**src/rtl/pc_fetch_pkg.sv**
```systemverilog
// Shared definitions for the instruction fetch controller: address width,
// parameter defaults, FSM state encoding and a word-alignment helper.
package pc_fetch_pkg;

  localparam int ADDR_W = 32;

  localparam logic [ADDR_W-1:0] RESET_PC_DEF = 32'h0000_0000;
  localparam logic [ADDR_W-1:0] PC_STEP_DEF  = 32'd4;

  localparam logic [ADDR_W-1:0] WORD_MASK = {{(ADDR_W-2){1'b1}}, 2'b00};

  typedef enum logic [1:0] {
    ST_IDLE   = 2'd0,
    ST_REQ    = 2'd1,
    ST_ISSUE  = 2'd2,
    ST_HALTED = 2'd3
  } fetch_state_e;

  // Clear the byte-offset bits so redirect targets are always word aligned
  function automatic logic [ADDR_W-1:0] word_align(input logic [ADDR_W-1:0] a);
    return a & WORD_MASK;
  endfunction

endpackage

```
**src/rtl/pc_fetch_ctrl_if.sv**
```systemverilog
// Instruction memory request/acknowledge bus between the fetch controller
// (master) and the instruction memory (slave).
interface pc_fetch_ctrl_if;
  import pc_fetch_pkg::*;

  logic              imem_req;
  logic [ADDR_W-1:0] imem_addr;
  logic              imem_ack;
  logic [ADDR_W-1:0] imem_data;

  modport master (
    output imem_req,
    output imem_addr,
    input  imem_ack,
    input  imem_data
  );

  modport slave (
    input  imem_req,
    input  imem_addr,
    output imem_ack,
    output imem_data
  );

endinterface

```
**src/rtl/pc_next_sel.sv**
```systemverilog
// Next fetch address: word-aligned redirect target when a redirect is
// taken, otherwise the sequential successor (wraps modulo 2^32).
module pc_next_sel
  import pc_fetch_pkg::*;
#(
  parameter logic [ADDR_W-1:0] PC_STEP = PC_STEP_DEF
) (
  input  logic [ADDR_W-1:0] fetch_pc,
  input  logic              sel_dir,
  input  logic [ADDR_W-1:0] direction,
  output logic [ADDR_W-1:0] next_pc
);

  // Redirect target or sequential increment
  always_comb begin
    next_pc = fetch_pc + PC_STEP;
    if (sel_dir) next_pc = word_align(direction);
  end

endmodule

```
**src/rtl/pc_fetch_ctrl.sv**
```systemverilog
// Instruction fetch controller. Issues one memory request at a time,
// presents the returned word to decode, and follows branch redirects.
// A redirect that arrives while a request is outstanding is remembered and
// applied once the memory acknowledges; the returned data is then dropped.
module pc_fetch_ctrl
  import pc_fetch_pkg::*;
#(
  parameter logic [ADDR_W-1:0] RESET_PC = RESET_PC_DEF,
  parameter logic [ADDR_W-1:0] PC_STEP  = PC_STEP_DEF
) (
  input  logic              clk,
  input  logic              rst_n,
  input  logic              start,
  input  logic              halt,
  input  logic              sel_dir,
  input  logic [ADDR_W-1:0] direction,
  input  logic              stall,
  pc_fetch_ctrl_if.master   bus,
  output logic [ADDR_W-1:0] instr,
  output logic              instr_valid,
  output logic [ADDR_W-1:0] pc,
  output logic              halted
);

  fetch_state_e      state;
  logic [ADDR_W-1:0] fetch_pc;
  logic [ADDR_W-1:0] next_pc;
  logic [ADDR_W-1:0] redir_tgt;
  logic              redir_pend;
  logic              halt_pend;
  logic              req;

  pc_next_sel #(
    .PC_STEP (PC_STEP)
  ) u_next_sel (
    .fetch_pc  (fetch_pc),
    .sel_dir   (sel_dir),
    .direction (direction),
    .next_pc   (next_pc)
  );

  // The request address is the registered fetch pointer, so it cannot move
  // while a request waits for its acknowledge.
  assign bus.imem_req  = req;
  assign bus.imem_addr = fetch_pc;

  // Fetch FSM with registered outputs; halt has priority over redirect and start
  always_ff @(posedge clk or negedge rst_n) begin
    if (!rst_n) begin
      state       <= ST_IDLE;
      fetch_pc    <= RESET_PC;
      redir_tgt   <= RESET_PC;
      redir_pend  <= 1'b0;
      halt_pend   <= 1'b0;
      req         <= 1'b0;
      instr       <= '0;
      pc          <= '0;
      instr_valid <= 1'b0;
      halted      <= 1'b0;
    end else begin
      case (state)
        ST_IDLE: begin
          if (halt) begin
            state  <= ST_HALTED;
            halted <= 1'b1;
          end else if (start) begin
            state    <= ST_REQ;
            fetch_pc <= RESET_PC;
            req      <= 1'b1;
          end
        end

        ST_REQ: begin
          if (bus.imem_ack) begin
            if (halt || halt_pend) begin
              // Handshake is complete; drop the data and stop
              state      <= ST_HALTED;
              halted     <= 1'b1;
              req        <= 1'b0;
              redir_pend <= 1'b0;
            end else if (sel_dir) begin
              // Redirect arriving with the ack: refetch the new target at once
              fetch_pc   <= next_pc;
              redir_pend <= 1'b0;
            end else if (redir_pend) begin
              fetch_pc   <= redir_tgt;
              redir_pend <= 1'b0;
            end else begin
              state       <= ST_ISSUE;
              instr       <= bus.imem_data;
              pc          <= fetch_pc;
              instr_valid <= 1'b1;
              req         <= 1'b0;
            end
          end else if (halt) begin
            halt_pend <= 1'b1;
          end else if (sel_dir) begin
            // Latest redirect wins if several arrive before the ack
            redir_pend <= 1'b1;
            redir_tgt  <= next_pc;
          end
        end

        ST_ISSUE: begin
          if (halt) begin
            state       <= ST_HALTED;
            halted      <= 1'b1;
            instr_valid <= 1'b0;
          end else if (sel_dir || !stall) begin
            // A redirect discards the issued word even while decode stalls
            state       <= ST_REQ;
            fetch_pc    <= next_pc;
            req         <= 1'b1;
            instr_valid <= 1'b0;
          end
        end

        ST_HALTED: begin
          halted <= 1'b1;
        end

        default: begin
          state <= ST_IDLE;
        end
      endcase
    end
  end

endmodule

```
**src/flat_wrapper.sv**
```systemverilog
// flat-port wrapper written by rule: the top's interface ports become plain ports
module pc_fetch_ctrl_flat import pc_fetch_pkg::*;
#(
  parameter logic [ADDR_W-1:0] RESET_PC = RESET_PC_DEF,
  parameter logic [ADDR_W-1:0] PC_STEP  = PC_STEP_DEF
)
  (clk, rst_n, start, halt, sel_dir, direction, stall, instr, instr_valid, pc, halted, bus_imem_req, bus_imem_addr, bus_imem_ack, bus_imem_data);
  pc_fetch_ctrl_if bus_i ();
  input  logic clk;
  input  logic rst_n;
  input  logic start;
  input  logic halt;
  input  logic sel_dir;
  input  logic [ADDR_W-1:0] direction;
  input  logic stall;
  output logic [ADDR_W-1:0] instr;
  output logic instr_valid;
  output logic [ADDR_W-1:0] pc;
  output logic halted;
  output wire logic [$bits(bus_i.imem_req)-1:0] bus_imem_req;
  output wire logic [$bits(bus_i.imem_addr)-1:0] bus_imem_addr;
  input wire logic [$bits(bus_i.imem_ack)-1:0] bus_imem_ack;
  input wire logic [$bits(bus_i.imem_data)-1:0] bus_imem_data;
  assign bus_imem_req = bus_i.imem_req;
  assign bus_imem_addr = bus_i.imem_addr;
  assign bus_i.imem_ack = bus_imem_ack;
  assign bus_i.imem_data = bus_imem_data;
  pc_fetch_ctrl #(.RESET_PC(RESET_PC), .PC_STEP(PC_STEP)) u_core (.clk(clk), .rst_n(rst_n), .start(start), .halt(halt), .sel_dir(sel_dir), .direction(direction), .stall(stall), .bus(bus_i), .instr(instr), .instr_valid(instr_valid), .pc(pc), .halted(halted));
endmodule
```
**config.mk**
```make
export PLATFORM = asap7
export DESIGN_NAME = pc_fetch_ctrl_flat
export DESIGN_NICKNAME = d
export VERILOG_FILES = /design/src/rtl/pc_fetch_pkg.sv /design/src/rtl/pc_fetch_ctrl_if.sv /design/src/rtl/pc_next_sel.sv /design/src/rtl/pc_fetch_ctrl.sv /design/src/flat_wrapper.sv
export SDC_FILE = /design/constraint.sdc
export NUM_CORES = 1
export LEC_CHECK = 0
export BUFFER_PORTS_ARGS = -buffer_cell BUFx2_ASAP7_75t_R
export CAP_MARGIN = 10
export CORE_UTILIZATION = 30
export CORNER = BC
export DETAILED_ROUTE_END_ITERATION = 16
export PLACE_DENSITY = 0.49
export SLEW_MARGIN = 10
export SYNTH_ARGS = -nofsm -noshare
export SYNTH_HDL_FRONTEND = slang
export SYNTH_HIERARCHICAL = 1
export SYNTH_MINIMUM_KEEP_SIZE = 0
export SYNTH_SLANG_ARGS = --single-unit
```
**constraint.sdc**
```tcl
# times in ps, capacitances in fF
create_clock -name clk -period 270 [get_ports clk]
set_input_delay 40.5 -clock clk [delete_from_list [all_inputs] [get_ports clk]]
set_output_delay 40.5 -clock clk [all_outputs]
set_load 2 [all_outputs]
```
Word level (Yosys, flattened, before mapping)
Index checks and enable logic that the tools add are counted.

cells by class
  $add $sub $neg = 1
  eq/ne operators = 19
  mux-type cells = 42
  bitwise logic cells = 5
  reduce and logical (&&, ||, !) cells = 17

operator list
  cell                                                 count
  two-way mux 32 bit                                   9
  one-hot mux 32 bit (3 select lines)                  1
  adder 32 x 3 -> 32 bit, second input constant        1
  two-way mux 1 bit                                    20
  two-way mux 2 bit                                    8
  AND reduction 8 bit                                  2
  != test 2 bit, second input constant                 7
  AND reduction 6 bit                                  2
  != test 3 x 2 -> 1 bit, second input constant        3
  AND reduction 3 bit                                  3
  != test 2 x 1 -> 1 bit, second input constant        4
  != test 3 bit, second input constant                 2
  one-hot mux 1 bit (3 select lines)                   2
  one-hot mux 2 bit (3 select lines)                   1
  inverter 1 bit                                       5
  AND reduction 5 bit                                  1
  equality test 2 bit, second input constant           2
  AND reduction 4 bit                                  1
  nonzero test 2 bit                                   2
  nonzero test 3 bit                                   1
  equality test 2 x 1 -> 1 bit, second input constant  1
  logical NOT 2 bit                                    1
  logical OR 1 bit                                     2
  one-hot mux 1 bit (2 select lines)                   1
  2 further kinds                                      2

storage, ports and cells
  bits in registers = 135
  bits of input ports = 71
  output and inout port bits = 99
  logic and storage cells = 94

Depth between registers and ports, before layout
Gate-level depths: netlist (run 1).

  depth after elaboration = 6
  mapped depth = 10
  mapped depth without buffers = 8

Cells and area by module
Netlist (run 1), hierarchy kept.

modules (own cells, without submodules)
  module         times used  cells each  area an instance (µm²)  sequential area each (µm²)
  pc_fetch_ctrl  1           679         97.832                  51.176
  pc_next_sel    1           174         18.575                  0.000

Worst setup path before layout (run 1)
Ideal clock, no wire load.

  path type = register -> register
  start point = reg u_core.fetch_pc[8] (netlist: u_core/bus.imem_addr[8])
  end point = reg u_core.fetch_pc[22] (netlist: u_core/bus.imem_addr[22])
  library setup time = 14.7 ps
  data arrival time = 238.9 ps
  data required time = 255.3 ps
  path slack = 16.5 ps
  stages on the path, launching flop included = 11
  buffers on the path = 2
  cell sequence = DFFASRHQNx1 > INVx1 > BUFx6f > AND5x2 > AND4x1 > BUFx6f > AND3x1 > OA31x2 > AO21x1 > AO22x1 > OA21x2

on the way
  cells in the longest elaborated chain, start to end = 6

ends and longest elaborated chain
  element                                  RTL line              source
  start, declared                          pc_fetch_ctrl.sv:26   logic [ADDR_W-1:0] fetch_pc;
  start signal, assigned                   pc_fetch_ctrl.sv:83   fetch_pc <= next_pc;
  start signal, assigned                   pc_fetch_ctrl.sv:86   fetch_pc <= redir_tgt;
  start signal, assigned                   pc_fetch_ctrl.sv:112  fetch_pc <= next_pc;
  adder 32 x 3 -> 32 bit (*)               pc_next_sel.sv:16     next_pc = fetch_pc + PC_STEP;
  two-way mux 32 bit (*)                   pc_next_sel.sv:17     if (sel_dir) next_pc = word_align(direction);
  net u_core.next_pc[22]                   pc_fetch_ctrl.sv:27   logic [ADDR_W-1:0] next_pc;
  two-way mux 32 bit                       pc_fetch_ctrl.sv:81   end else if (sel_dir) begin
  two-way mux 32 bit                       pc_fetch_ctrl.sv:75   if (halt || halt_pend) begin
  two-way mux 32 bit                       pc_fetch_ctrl.sv:74   if (bus.imem_ack) begin
  one-hot mux 32 bit (3 select lines) (*)  pc_fetch_ctrl.sv:61   case (state)

Mark *: on every way through the listed nets, which the timed path passes. The rest lies on a longest branch. The select of a mux whose other input is x is not followed.
A chain may end at the register's enable or synchronous reset.

Worst setup path after layout (run 1)
  start point = reg u_core.fetch_pc[6] (netlist: u_core/bus.imem_addr[6])
  end point = reg u_core.fetch_pc[20] (netlist: u_core/bus.imem_addr[20])

Same word-level chain as after synthesis.

==> key figures, run 1 <==
CTS
  – Clk root buf: BUFx4
  – Htree depth: 4
  – Worst skew pair latency: 65 ps
  – CTS Sinks: 135
  – Num CTS Buffers: 17
  – Setup Buffers After CTS: 0
  – Worst-path clk slew: 12 ps
  – Deepest clock path buffer count: 2
  – CTS tree: done

Power and ir drop
  – PwrDens: 14260 nW/um2
  – Peak supply drop: 4.000 mV
  – Leak: 82.74 nW
  – Sw Ratio: 0.3418
  – Clock Power Share: 0.374
  – Switching pwr: 0.0007129 W
  – Gate power share: 0.263
  – Int Pwr: 0.001373 W
  – Power share of the sequential group: 0.363

Routing
  – Antenna-violating nets left: 0
  – Final WL: 3.060 mm
  – DR WL/cell: 2.265 um
  – Drt drc: 0
  – 1st-pass router iterations: 4
  – Initial DRC Count: 231
  – Vias: 8948
  – Post-DR vias/cell: 6.623

Worst setup path
  – Reg2reg start: u_core/bus.imem_addr[6]$_DFFE_PN0P_
  – FF-to-FF path depth: 9
  – R2R Setup Slk: 7 ps
  – Critical path arrival: 313 ps
  – CP endpoint kind: flip-flop
  – Critical path class: reg2reg
  – CP required: 320 ps
  – Reg-to-reg endpoint: u_core/bus.imem_addr[20]$_DFFE_PN0P_
  – Crit path launch type: flip-flop
  – Critical Path Fanout Max: 8

Run
  – Number of max-cap violations: 0

Worst hold path
  – Hold depth: 3
  – Worst min path class: in2reg
  – Worst Hold End: u_core/instr_valid$_DFFE_PN0P_
  – Hold Crit Start: sel_dir

Final layout
  – Synth-to-Final Area Change: 25.68%
  – Non-Filler Instances: 1351
  – FILL cells: 1959
  – ANT cells: 0
  – Nets: 1265
  – Share of layout cells above drive strength 1: 0.4035

Timing
  – Tcrit/Tclk final: 0.9752
  – Rel. slew slack: 0.6854
  – Final min period: 263.3 ps
  – Final Max Slew Viols: 0
  – Worst Tran Pin Value: 100.7 ps
  – Final setup viols: 0
  – Worst Skew: 4.032 ps
  – Fmax: 3798 MHz
  – Hold Fails Final Rpt: 0
  – RSZ-0062 raised after global routing: false
  – TNS Setup: 0 ps

Floorplanning
  – Core ar.: 382.1 um2
  – Num rows: 72
  – Die H: 21.70 um
  – Die width: 21.70 um
  – Initial Utilization: 0.3046
  – DIE AREA: 470.8 um2
  – I/O pins: 170

GRT
  – Gr usage total: 0.07860
  – GR Layer Usage M2: 0.1841
  – Largest net degree at the start of global routing: 62
  – Gr busiest metal: M2
  – Gr ovfl total: 0
  – M4 usage: 0.02469
  – Global-route wire length before repair: 4.628 mm
  – Vias in the first global route: 8024
  – GRT M3 Usage: 0.1538

Synthesis
  – Yosys Warn Count: 34
  – Post-Syn Area: 116.4 um2
  – Synth top area cells: DFFASRHQNx1 44%, OA21x2 8.6%, AO21x1 8.4%
  – Synth cell types: 39
  – Synth Register Bits: 135
  – Syn Inst Count: 853
  – Sequential share of the synthesized area: 0.4396
  – Synth area leader: DFFASRHQNx1
  – Yosys top cell area share: 0.4396
  – Syn Area/Cell: 0.1365 um2

Outcome
  – Status: finished clean

Place
  – Port bufs: 167
  – Final GP Congestion: 0.5339
  – Cells after DPL: 1282
  – DP HPWL: 2.179 mm
[synth_stat cells (all sizes together)]
library cell	number
AND5	10
OR3	7
AND2	61
AO221	4
DFFASRHQN	135
OR4	3
AND3	23
XNOR2	4
AO32	1
OA31	6
OA21	98
AOI211	2
NOR2	33
NAND2	79
NOR3	1
XOR2	13
OAI22	1
OAI21	1
AOI21	10
AND4	23
OA211	1
AO21	118
AO22	33
AOI22	2
TIEHI	1
OR2	6
BUF	58
INV	119
[registers in the layout (all words and copies together) (netlist names)]
name / cells
u_core/bus.imem_addr: 32
u_core/instr: 32
u_core/pc: 32
u_core/redir_tgt: 32
u_core/state: 2
u_core/bus.imem_req: 1
u_core/halt_pend: 1
u_core/halted: 1
u_core/instr_valid: 1
u_core/redir_pend: 1
[final cells by class]
class                   count  area (um2)  area share
multi-input cells         540       54.53      0.3727
clock inverters            13       2.158     0.01475
tie cells                 135       5.905     0.04036
well taps                 144       4.199     0.02870
flip-flops and latches    135       51.18      0.3498
inverters                 119       5.278     0.03608
repair buffers            246       19.38      0.1324
clock buffers              19       3.674     0.02511
[power groups by stage]
stage                     sequential (W)  combinational (W)  clock, W
final                           0.000757           0.000548  0.000781
after detailed placement        0.000770           0.000533         0
after global placement          0.000768           0.000531         0
after CTS                       0.000757           0.000548  0.000797
after floorplan                 0.000755           0.000468         0
after global routing            0.000763           0.000577  0.000823
[per-layer routing]
layer,share of wire,wire length (um)
M2,0.42,1289
M3,0.48,1461
M4,0.070,213
M5,0.031,96
M6,0,0
M7,0,0
[worst max path at each step]
| stage | start | endpoint | cells after the start |
|---|---|---|---|
| 6_report | u_core/bus.imem_addr[6]$_DFFE_PN0P_ | u_core/bus.imem_addr[20]$_DFFE_PN0P_ | 9 |
| 5_1_grt | u_core/bus.imem_addr[6]$_DFFE_PN0P_ | u_core/bus.imem_addr[24]$_DFFE_PN0P_ | 8 |
| 4_1_cts | u_core/bus.imem_addr[2]$_DFFE_PN0P_ | u_core/bus.imem_addr[19]$_DFFE_PN0P_ | 8 |
| 3_5_place_dp | u_core/bus.imem_addr[2]$_DFFE_PN0P_ | u_core/bus.imem_addr[19]$_DFFE_PN0P_ | 8 |
| 3_3_place_gp | u_core/bus.imem_addr[2]$_DFFE_PN0P_ | u_core/bus.imem_addr[19]$_DFFE_PN0P_ | 8 |
| 2_1_floorplan | u_core/bus.imem_addr[8]$_DFFE_PN0P_ | u_core/bus.imem_addr[22]$_DFFE_PN0P_ | 10 |
[critical path: stages (launching register included)]
cell and delay (ps):
DFFASRHQNx1 46, INVx1 16, AND3x1 40, BUFx3 24, AND5x1 30, XOR2x2 27, AO21x1 17, AO21x1 14
AO22x1 16, OA21x2 16
[logic make-up after synthesis]
group                     after synthesis  share of synthesized area
xor gates and xnor gates               17                    0.02355
DFF                                   135                     0.4396
other                                   1                  0.0003758
buffers and inverters                 177                    0.09181
and+or+nand+nor                       246                     0.1960
AOI/OAI and AO/OA                     277                     0.2486
[cell usage in the layout (no fill, tap or decap), types with 8 or more instances in the layout]
cell         count
NOR2x1          33
OA21x2          98
BUFx6f           8
AND5x1           8
AO21x1         112
BUFx3           34
NAND2x1         79
INVx1          115
AND3x1          22
BUFx10          16
AOI21x1         10
AO22x1          33
TIEHIx1        135
AND2x2          61
DFFASRHQNx1    135
AND4x1          16
BUFx2          204
XOR2x2          12
[through the flow]
| stage | hold slack [ps] | utilization | setup slack, ps | cell area, um2 | power [W] |
|---|---|---|---|---|---|
| 2_1_floorplan | 23.60 | - | 16.45 | 122.3 | 0.001222 |
| 3_3_place_gp | 38.84 | 0.3605 | 12.95 | 137.7 | 0.001299 |
| 3_5_place_dp | 39.07 | 0.3605 | 13.24 | 137.7 | 0.001303 |
| 4_1_cts | 0.9391 | 0.3828 | 8.382 | 146.3 | 0.002102 |
| 5_1_grt | 0.5388 | 0.3829 | 0.4422 | 146.3 | 0.002163 |
| 6_report | 4.585 | 0.3829 | 6.704 | 146.3 | 0.002086 |
[what timing repair did]
item	CTS	global route
hold endpoints to repair	62	0
hold buffers	37	0
endpoints found under the setup margin	0	2
gates resized for setup	0	2
No activity file was read; power rests on OpenSTA's default activity.
==> run 2: changes to the inputs <==
--- a/config.mk
+++ b/config.mk
@@ -9,8 +9,11 @@
 export CAP_MARGIN = 10
 export CORE_UTILIZATION = 30
 export CORNER = BC
+export CTS_BUF_LIST = BUFx16f_ASAP7_75t_R
 export DETAILED_ROUTE_END_ITERATION = 16
 export PLACE_DENSITY = 0.49
+export SETUP_SLACK_MARGIN = 2.0
+export SKIP_CTS_REPAIR_TIMING = 1
 export SLEW_MARGIN = 10
 export SYNTH_ARGS = -nofsm -noshare
 export SYNTH_HDL_FRONTEND = slang
==> key figures, run 2 (same netlist as run 1, synthesis figures left out) <==
Timing
  – Hold WS: 6.898 ps (was 4.585 ps)
  – Hold Fails Final Rpt: 0 (unchanged)
  – Final setup viols: 0 (unchanged)
  – Worst Tran Pin Value: 108.4 ps (was 100.7 ps)
  – Worst Skew: 5.821 ps (was 4.032 ps)
  – RSZ-0062 raised after global routing: false (unchanged)
  – Rel. slew slack: 0.6612 (was 0.6854)
  – Final Max Slew Viols: 0 (unchanged)
  – Final min period: 259.3 ps (was 263.3 ps)
  – Fmax: 3857 MHz (was 3798 MHz)
  – TNS Setup: 0 ps (unchanged)
  – Tcrit/Tclk final: 0.9604 (was 0.9752)

Final layout
  – Synth-to-Final Area Change: 25.05% (was 25.68%)
  – Share of layout cells above drive strength 1: 0.3851 (was 0.4035)
  – Final core utilization: 0.3810 (was 0.3829)
  – Most common cell after layout, fill and taps aside: BUFx2 (unchanged)
  – Most frequent cells in the layout: 167 x BUFx2, 135 x DFFASRHQNx1, 135 x TIEHIx1 (was 204 x BUFx2, 135 x DFFASRHQNx1, 135 x TIEHIx1)
  – Nets: 1229 (was 1265)
  – ANT cells: 0 (unchanged)

CTS
  – CTS tree: done (unchanged)
  – Num CTS Buffers: 17 (unchanged)
  – Worst-path clk slew: 10 ps (was 12 ps)
  – Deepest clock path buffer count: 2 (unchanged)
  – Worst skew pair latency: 49 ps (was 65 ps)
  – Clk root buf: BUFx16f (was BUFx4)
  – Htree depth: 4 (unchanged)
  – CTS Sinks: 135 (unchanged)

Routing
  – Vias: 8831 (was 8948)
  – DR WL/cell: 2.295 um (was 2.265 um)
  – Antenna-violating nets left: 0 (unchanged)
  – Drt drc: 0 (unchanged)
  – Post-DR vias/cell: 6.716 (was 6.623)
  – 1st-pass router iterations: 3 (was 4)
  – Initial DRC Count: 238 (was 231)
  – Final WL: 3.018 mm (was 3.060 mm)

Worst setup path
  – CP endpoint kind: flip-flop (unchanged)
  – Crit path launch type: flip-flop (unchanged)
  – CP required: 303 ps (was 320 ps)
  – Critical Path Fanout Max: 7 (was 8)
  – Critical path arrival: 293 ps (was 313 ps)
  – Critical path class: reg2reg (unchanged)

Power and ir drop
  – Leak: 83.31 nW (was 82.74 nW)
  – Peak supply drop: 5.937 mV (was 4.000 mV)
  – Sw Ratio: 0.3253 (was 0.3418)
  – PwrDens: 15910 nW/um2 (was 14260 nW/um2)
  – Switching pwr: 0.0007532 W (was 0.0007129 W)
  – Clock Power Share: 0.441 (was 0.374)
  – Power share of the sequential group: 0.328 (was 0.363)
  – Gate power share: 0.231 (was 0.263)
  – Int Pwr: 0.001562 W (was 0.001373 W)

Place
  – Final GP Congestion: 0.5339 (unchanged)
  – DP HPWL: 2.179 mm (unchanged)
  – Port bufs: 167 (unchanged)

Floorplanning
  – Core ar.: 382.1 um2 (unchanged)
  – Die width: 21.70 um (unchanged)
  – Num rows: 72 (unchanged)
  – Initial Utilization: 0.3046 (unchanged)
  – DIE AREA: 470.8 um2 (unchanged)
  – I/O pins: 170 (unchanged)
  – Die H: 21.70 um (unchanged)

Run
  – Number of max-cap violations: 0 (unchanged)

Outcome
  – Status: finished clean (unchanged)

GRT
  – Vias in the first global route: 7838 (was 8024)
  – Largest net degree at the start of global routing: 62 (unchanged)
  – Gr usage total: 0.07774 (was 0.07860)
  – Gr ovfl total: 0 (unchanged)
  – Global-route wire length before repair: 4.571 mm (was 4.628 mm)

Worst hold path
  – Worst min path class: in2reg (unchanged)
==> run 2: worst paths after layout <==
| path | start | slack (ps) | depth (start not counted) | endpoint |
|---|---|---|---|---|
| setup / recovery | u_core/bus.imem_addr[3]$_DFFE_PN0P_ | 11 | 9 | u_core/bus.imem_addr[20]$_DFFE_PN0P_ |
| hold / removal | bus_imem_ack | 7 | 2 | u_core/redir_pend$_DFFE_PN0P_ |
| setup reg to reg | u_core/bus.imem_addr[3]$_DFFE_PN0P_ | 11 | 9 | u_core/bus.imem_addr[20]$_DFFE_PN0P_ |
| hold reg to reg | u_core/instr_valid$_DFFE_PN0P_ | 39 | 1 | u_core/instr_valid$_DFFE_PN0P_ |
| max in group asynchronous | rst_n | 179 | 3 | u_core/instr[5]$_DFFE_PN0P_ |
| min in group asynchronous | rst_n | 9 | 2 | u_core/redir_tgt[21]$_DFFE_PN0P_ |
==> run 2: worst max-delay path: stages, from the launching register on <==
cell         delay [ps]
DFFASRHQNx1          44
INVx1                25
AND5x2               33
BUFx3                19
AND5x1               32
XOR2x2               27
AO21x1               17
AO21x1               14
AO22x1               16
OA21x2               16
==> run 2: through the flow <==
step           area [um2]  instances  power (W)  setup WS (ps)
3_5_place_dp        137.7       1282   0.001303          13.24
3_3_place_gp        137.7       1282   0.001299          12.95
4_1_cts             145.5       1314   0.002334          8.287
6_report            145.6       1315   0.002315          10.70
2_1_floorplan       122.3        987   0.001222          16.45
5_1_grt             145.6       1315   0.002394          3.018
==> run 2: routing by layer <==
| metal | up-vias | routed length, um | GRT usage |
|---|---|---|---|
| M7 | - | 0 | 0 |
| M2 | 4985 | 1278 | 0.1832 |
| M1 | 3310 | - | - |
| M4 | 115 | 212 | 0.02542 |
| M5 | 0 | 96 | 0.02218 |
| M3 | 421 | 1430 | 0.1501 |
| M6 | 0 | 0 | 0 |
==> run 2: area by class of cell <==
cell class | count | area (um2)
clock inverters | 15 | 2.260
clock buffers | 17 | 5.453
flip-flops and latches | 135 | 51.18
inverters | 119 | 5.278
multi-input cells | 540 | 54.54
repair buffers | 210 | 16.75
tie cells | 135 | 5.905
fillers | 1967 | 236.5
well taps | 144 | 4.199
==> run 2: power by group through the flow <==
stage	Clock [W]	Sequential [W]	Combinational (W)
after global routing	0.00106	0.000765	0.000564
after floorplan	0	0.000755	0.000468
after CTS	0.00104	0.000759	0.000536
final	0.00102	0.000759	0.000536
after global placement	0	0.000768	0.000531
after detailed placement	0	0.000770	0.000533
==> run 3: changes to the inputs <==
--- a/config.mk
+++ b/config.mk
@@ -9,7 +9,6 @@
 export CAP_MARGIN = 10
 export CORE_UTILIZATION = 30
 export CORNER = BC
-export CTS_BUF_LIST = BUFx16f_ASAP7_75t_R
 export DETAILED_ROUTE_END_ITERATION = 16
 export PLACE_DENSITY = 0.49
 export SETUP_SLACK_MARGIN = 2.0
==> key figures, run 3 (same netlist as run 1, synthesis figures left out) <==
CTS
  – Deepest clock path buffer count: 2 (unchanged)
  – Clk root buf: BUFx4 (was BUFx16f)
  – CTS Sinks: 135 (unchanged)
  – Num CTS Buffers: 17 (unchanged)
  – CTS tree: done (unchanged)
  – Worst skew pair latency: 64 ps (was 49 ps)
  – Htree depth: 4 (unchanged)
  – Worst-path clk slew: 13 ps (was 10 ps)

Floorplanning
  – Core ar.: 382.1 um2 (unchanged)
  – Num rows: 72 (unchanged)
  – Die width: 21.70 um (unchanged)
  – I/O pins: 170 (unchanged)
  – Die H: 21.70 um (unchanged)
  – Initial Utilization: 0.3046 (unchanged)
  – DIE AREA: 470.8 um2 (unchanged)

Timing
  – TNS Setup: 0 ps (unchanged)
  – Hold Fails Final Rpt: 0 (unchanged)
  – Worst Tran Pin Value: 98.07 ps (was 108.4 ps)
  – RSZ-0062 raised after global routing: false (unchanged)
  – Fmax: 3813 MHz (was 3857 MHz)
  – Final Max Slew Viols: 0 (unchanged)
  – Worst Skew: 4.222 ps (was 5.821 ps)
  – Final min period: 262.2 ps (was 259.3 ps)
  – Final setup viols: 0 (unchanged)
  – Tcrit/Tclk final: 0.9713 (was 0.9604)
  – Rel. slew slack: 0.6935 (was 0.6612)

Routing
  – Final WL: 3.047 mm (was 3.018 mm)
  – Post-DR vias/cell: 6.556 (was 6.716)
  – Vias: 8857 (was 8831)
  – Antenna-violating nets left: 0 (unchanged)
  – DR WL/cell: 2.255 um (was 2.295 um)
  – Drt drc: 0 (unchanged)
  – 1st-pass router iterations: 4 (was 3)
  – Initial DRC Count: 210 (was 238)

GRT
  – Global-route wire length before repair: 4.566 mm (was 4.571 mm)
  – Gr usage total: 0.07771 (was 0.07774)
  – Vias in the first global route: 7831 (was 7838)
  – Gr ovfl total: 0 (unchanged)
  – Largest net degree at the start of global routing: 62 (unchanged)

Place
  – Final GP Congestion: 0.5339 (unchanged)
  – Area after DPL: 137.7 um2 (unchanged)
  – Port bufs: 167 (unchanged)
  – DP HPWL: 2.179 mm (unchanged)

Worst setup path
  – Critical Path Start: u_core/bus.imem_addr[3]$_DFFE_PN0P_ (unchanged)
  – Kind of cell adding the most delay to the critical path: simple AND/OR/NAND/NOR gates (unchanged)
  – Most frequent CP cell: AO21x1 (unchanged)
  – CP endpoint kind: flip-flop (unchanged)
  – R2R Setup Slk: 8 ps (was 11 ps)
  – Critical Path Fanout Max: 7 (unchanged)
  – Reg-to-reg endpoint: u_core/bus.imem_addr[20]$_DFFE_PN0P_ (unchanged)
  – WP depth: 9 (unchanged)
  – Crit path launch type: flip-flop (unchanged)
  – CP Buf/Inv Count: 2 (unchanged)
  – Critical path class: reg2reg (unchanged)
  – Critical path arrival: 312 ps (was 293 ps)
  – Worst-path cell chain: INVx1, AND5x2, BUFx3, AND5x1, XOR2x2, AO21x1, AO21x1, AO22x1, OA21x2 (unchanged)
  – Reg2reg start: u_core/bus.imem_addr[3]$_DFFE_PN0P_ (unchanged)
  – FF-to-FF path depth: 9 (unchanged)
  – Crit path largest cell delay: 45 ps (was 44 ps)
  – Critical Path Sink: u_core/bus.imem_addr[20]$_DFFE_PN0P_ (unchanged)
  – Slowest cell on the critical path: DFFASRHQNx1 (unchanged)
  – CP required: 319 ps (was 303 ps)

Final layout
  – Most common cell after layout, fill and taps aside: BUFx2 (unchanged)
  – Most frequent cells in the layout: 204 x BUFx2, 135 x DFFASRHQNx1, 135 x TIEHIx1 (was 167 x BUFx2, 135 x DFFASRHQNx1, 135 x TIEHIx1)
  – ANT cells: 0 (unchanged)
  – Share of layout cells above drive strength 1: 0.4043 (was 0.3851)
  – Nets: 1265 (was 1229)
  – Fin area: 146.3 um2 (was 145.6 um2)
  – FILL cells: 1962 (was 1967)
  – Synth-to-Final Area Change: 25.69% (was 25.05%)

Outcome
  – Status: finished clean (unchanged)

Power and ir drop
  – PwrDens: 14250 nW/um2 (was 15910 nW/um2)
  – Peak supply drop: 3.999 mV (was 5.937 mV)
  – Leak: 82.76 nW (was 83.31 nW)

Worst hold path
  – Worst min path class: in2reg (unchanged)

Run
  – Number of max-cap violations: 0 (unchanged)
## run 3: changes by cell type in the layout (fill, tap and decap cells not counted)
cell,delta
BUFx4,+1
BUFx10,+16
BUFx16f,-17
BUFx2,+37
INVx1,-1
BUFx12,+1
INVx2,-1
## run 3: worst min path at each step
stage	end	from	slack (ps)	cells past startpoint
detailed placement	u_core/instr_valid$_DFFE_PN0P_	u_core/instr_valid$_DFFE_PN0P_	39	1
CTS	u_core/redir_tgt[23]$_DFFE_PN0P_	rst_n	-18	1
global route	u_core/instr_valid$_DFFE_PN0P_	stall	0.5	4
finish	u_core/instr_valid$_DFFE_PN0P_	sel_dir	4	3
global placement	u_core/instr_valid$_DFFE_PN0P_	u_core/instr_valid$_DFFE_PN0P_	39	1
floorplan	u_core/bus.imem_addr[0]$_DFFE_PN0P_	rst_n	24	0
## run 3: through the flow
step                hold WS, ps  instances  setup WS (ps)    util  power (W)
floorplan                 23.60        987          16.45       -   0.001222
global placement          38.84       1282          12.95  0.3605   0.001299
detailed placement        39.07       1282          13.24  0.3605   0.001303
CTS                      -17.84       1314          8.382  0.3757   0.002090
global route             0.5388       1351          2.470  0.3829   0.002162
finish                    4.221       1351          7.758  0.3829   0.002085
## run 3: worst min-delay path, stage by stage
cell     delay (ps)
BUFx2            17
OR3x1            14
AOI22x1           7
## run 3: metal layers
metal	track usage	routed length, um
M2	0.1829	1292
M4	0.02518	205
M5	0.02243	96
M3	0.1503	1453
M6	0	0
M7	0	0
## run 3: cell type report
class | count | area, um2 | share of cell area
clock buffer | 19 | 3.674 | 0.02511
clock inverter | 13 | 2.158 | 0.01475
inverter | 119 | 5.278 | 0.03607
multi-input combinational | 540 | 54.54 | 0.3728
sequential | 135 | 51.18 | 0.3498
tap | 144 | 4.199 | 0.02870
tie | 135 | 5.905 | 0.04036
timing repair buffer | 246 | 19.38 | 0.1324
## run 3: power breakdown
part | leakage [nW] | switching [W] | total (W) | internal [W]
clock network | 4.52 | 0.000364 | 0.000781 | 0.000417
registers | 14.3 | 0.0000966 | 0.000757 | 0.000660
logic | 63.9 | 0.000252 | 0.000547 | 0.000295
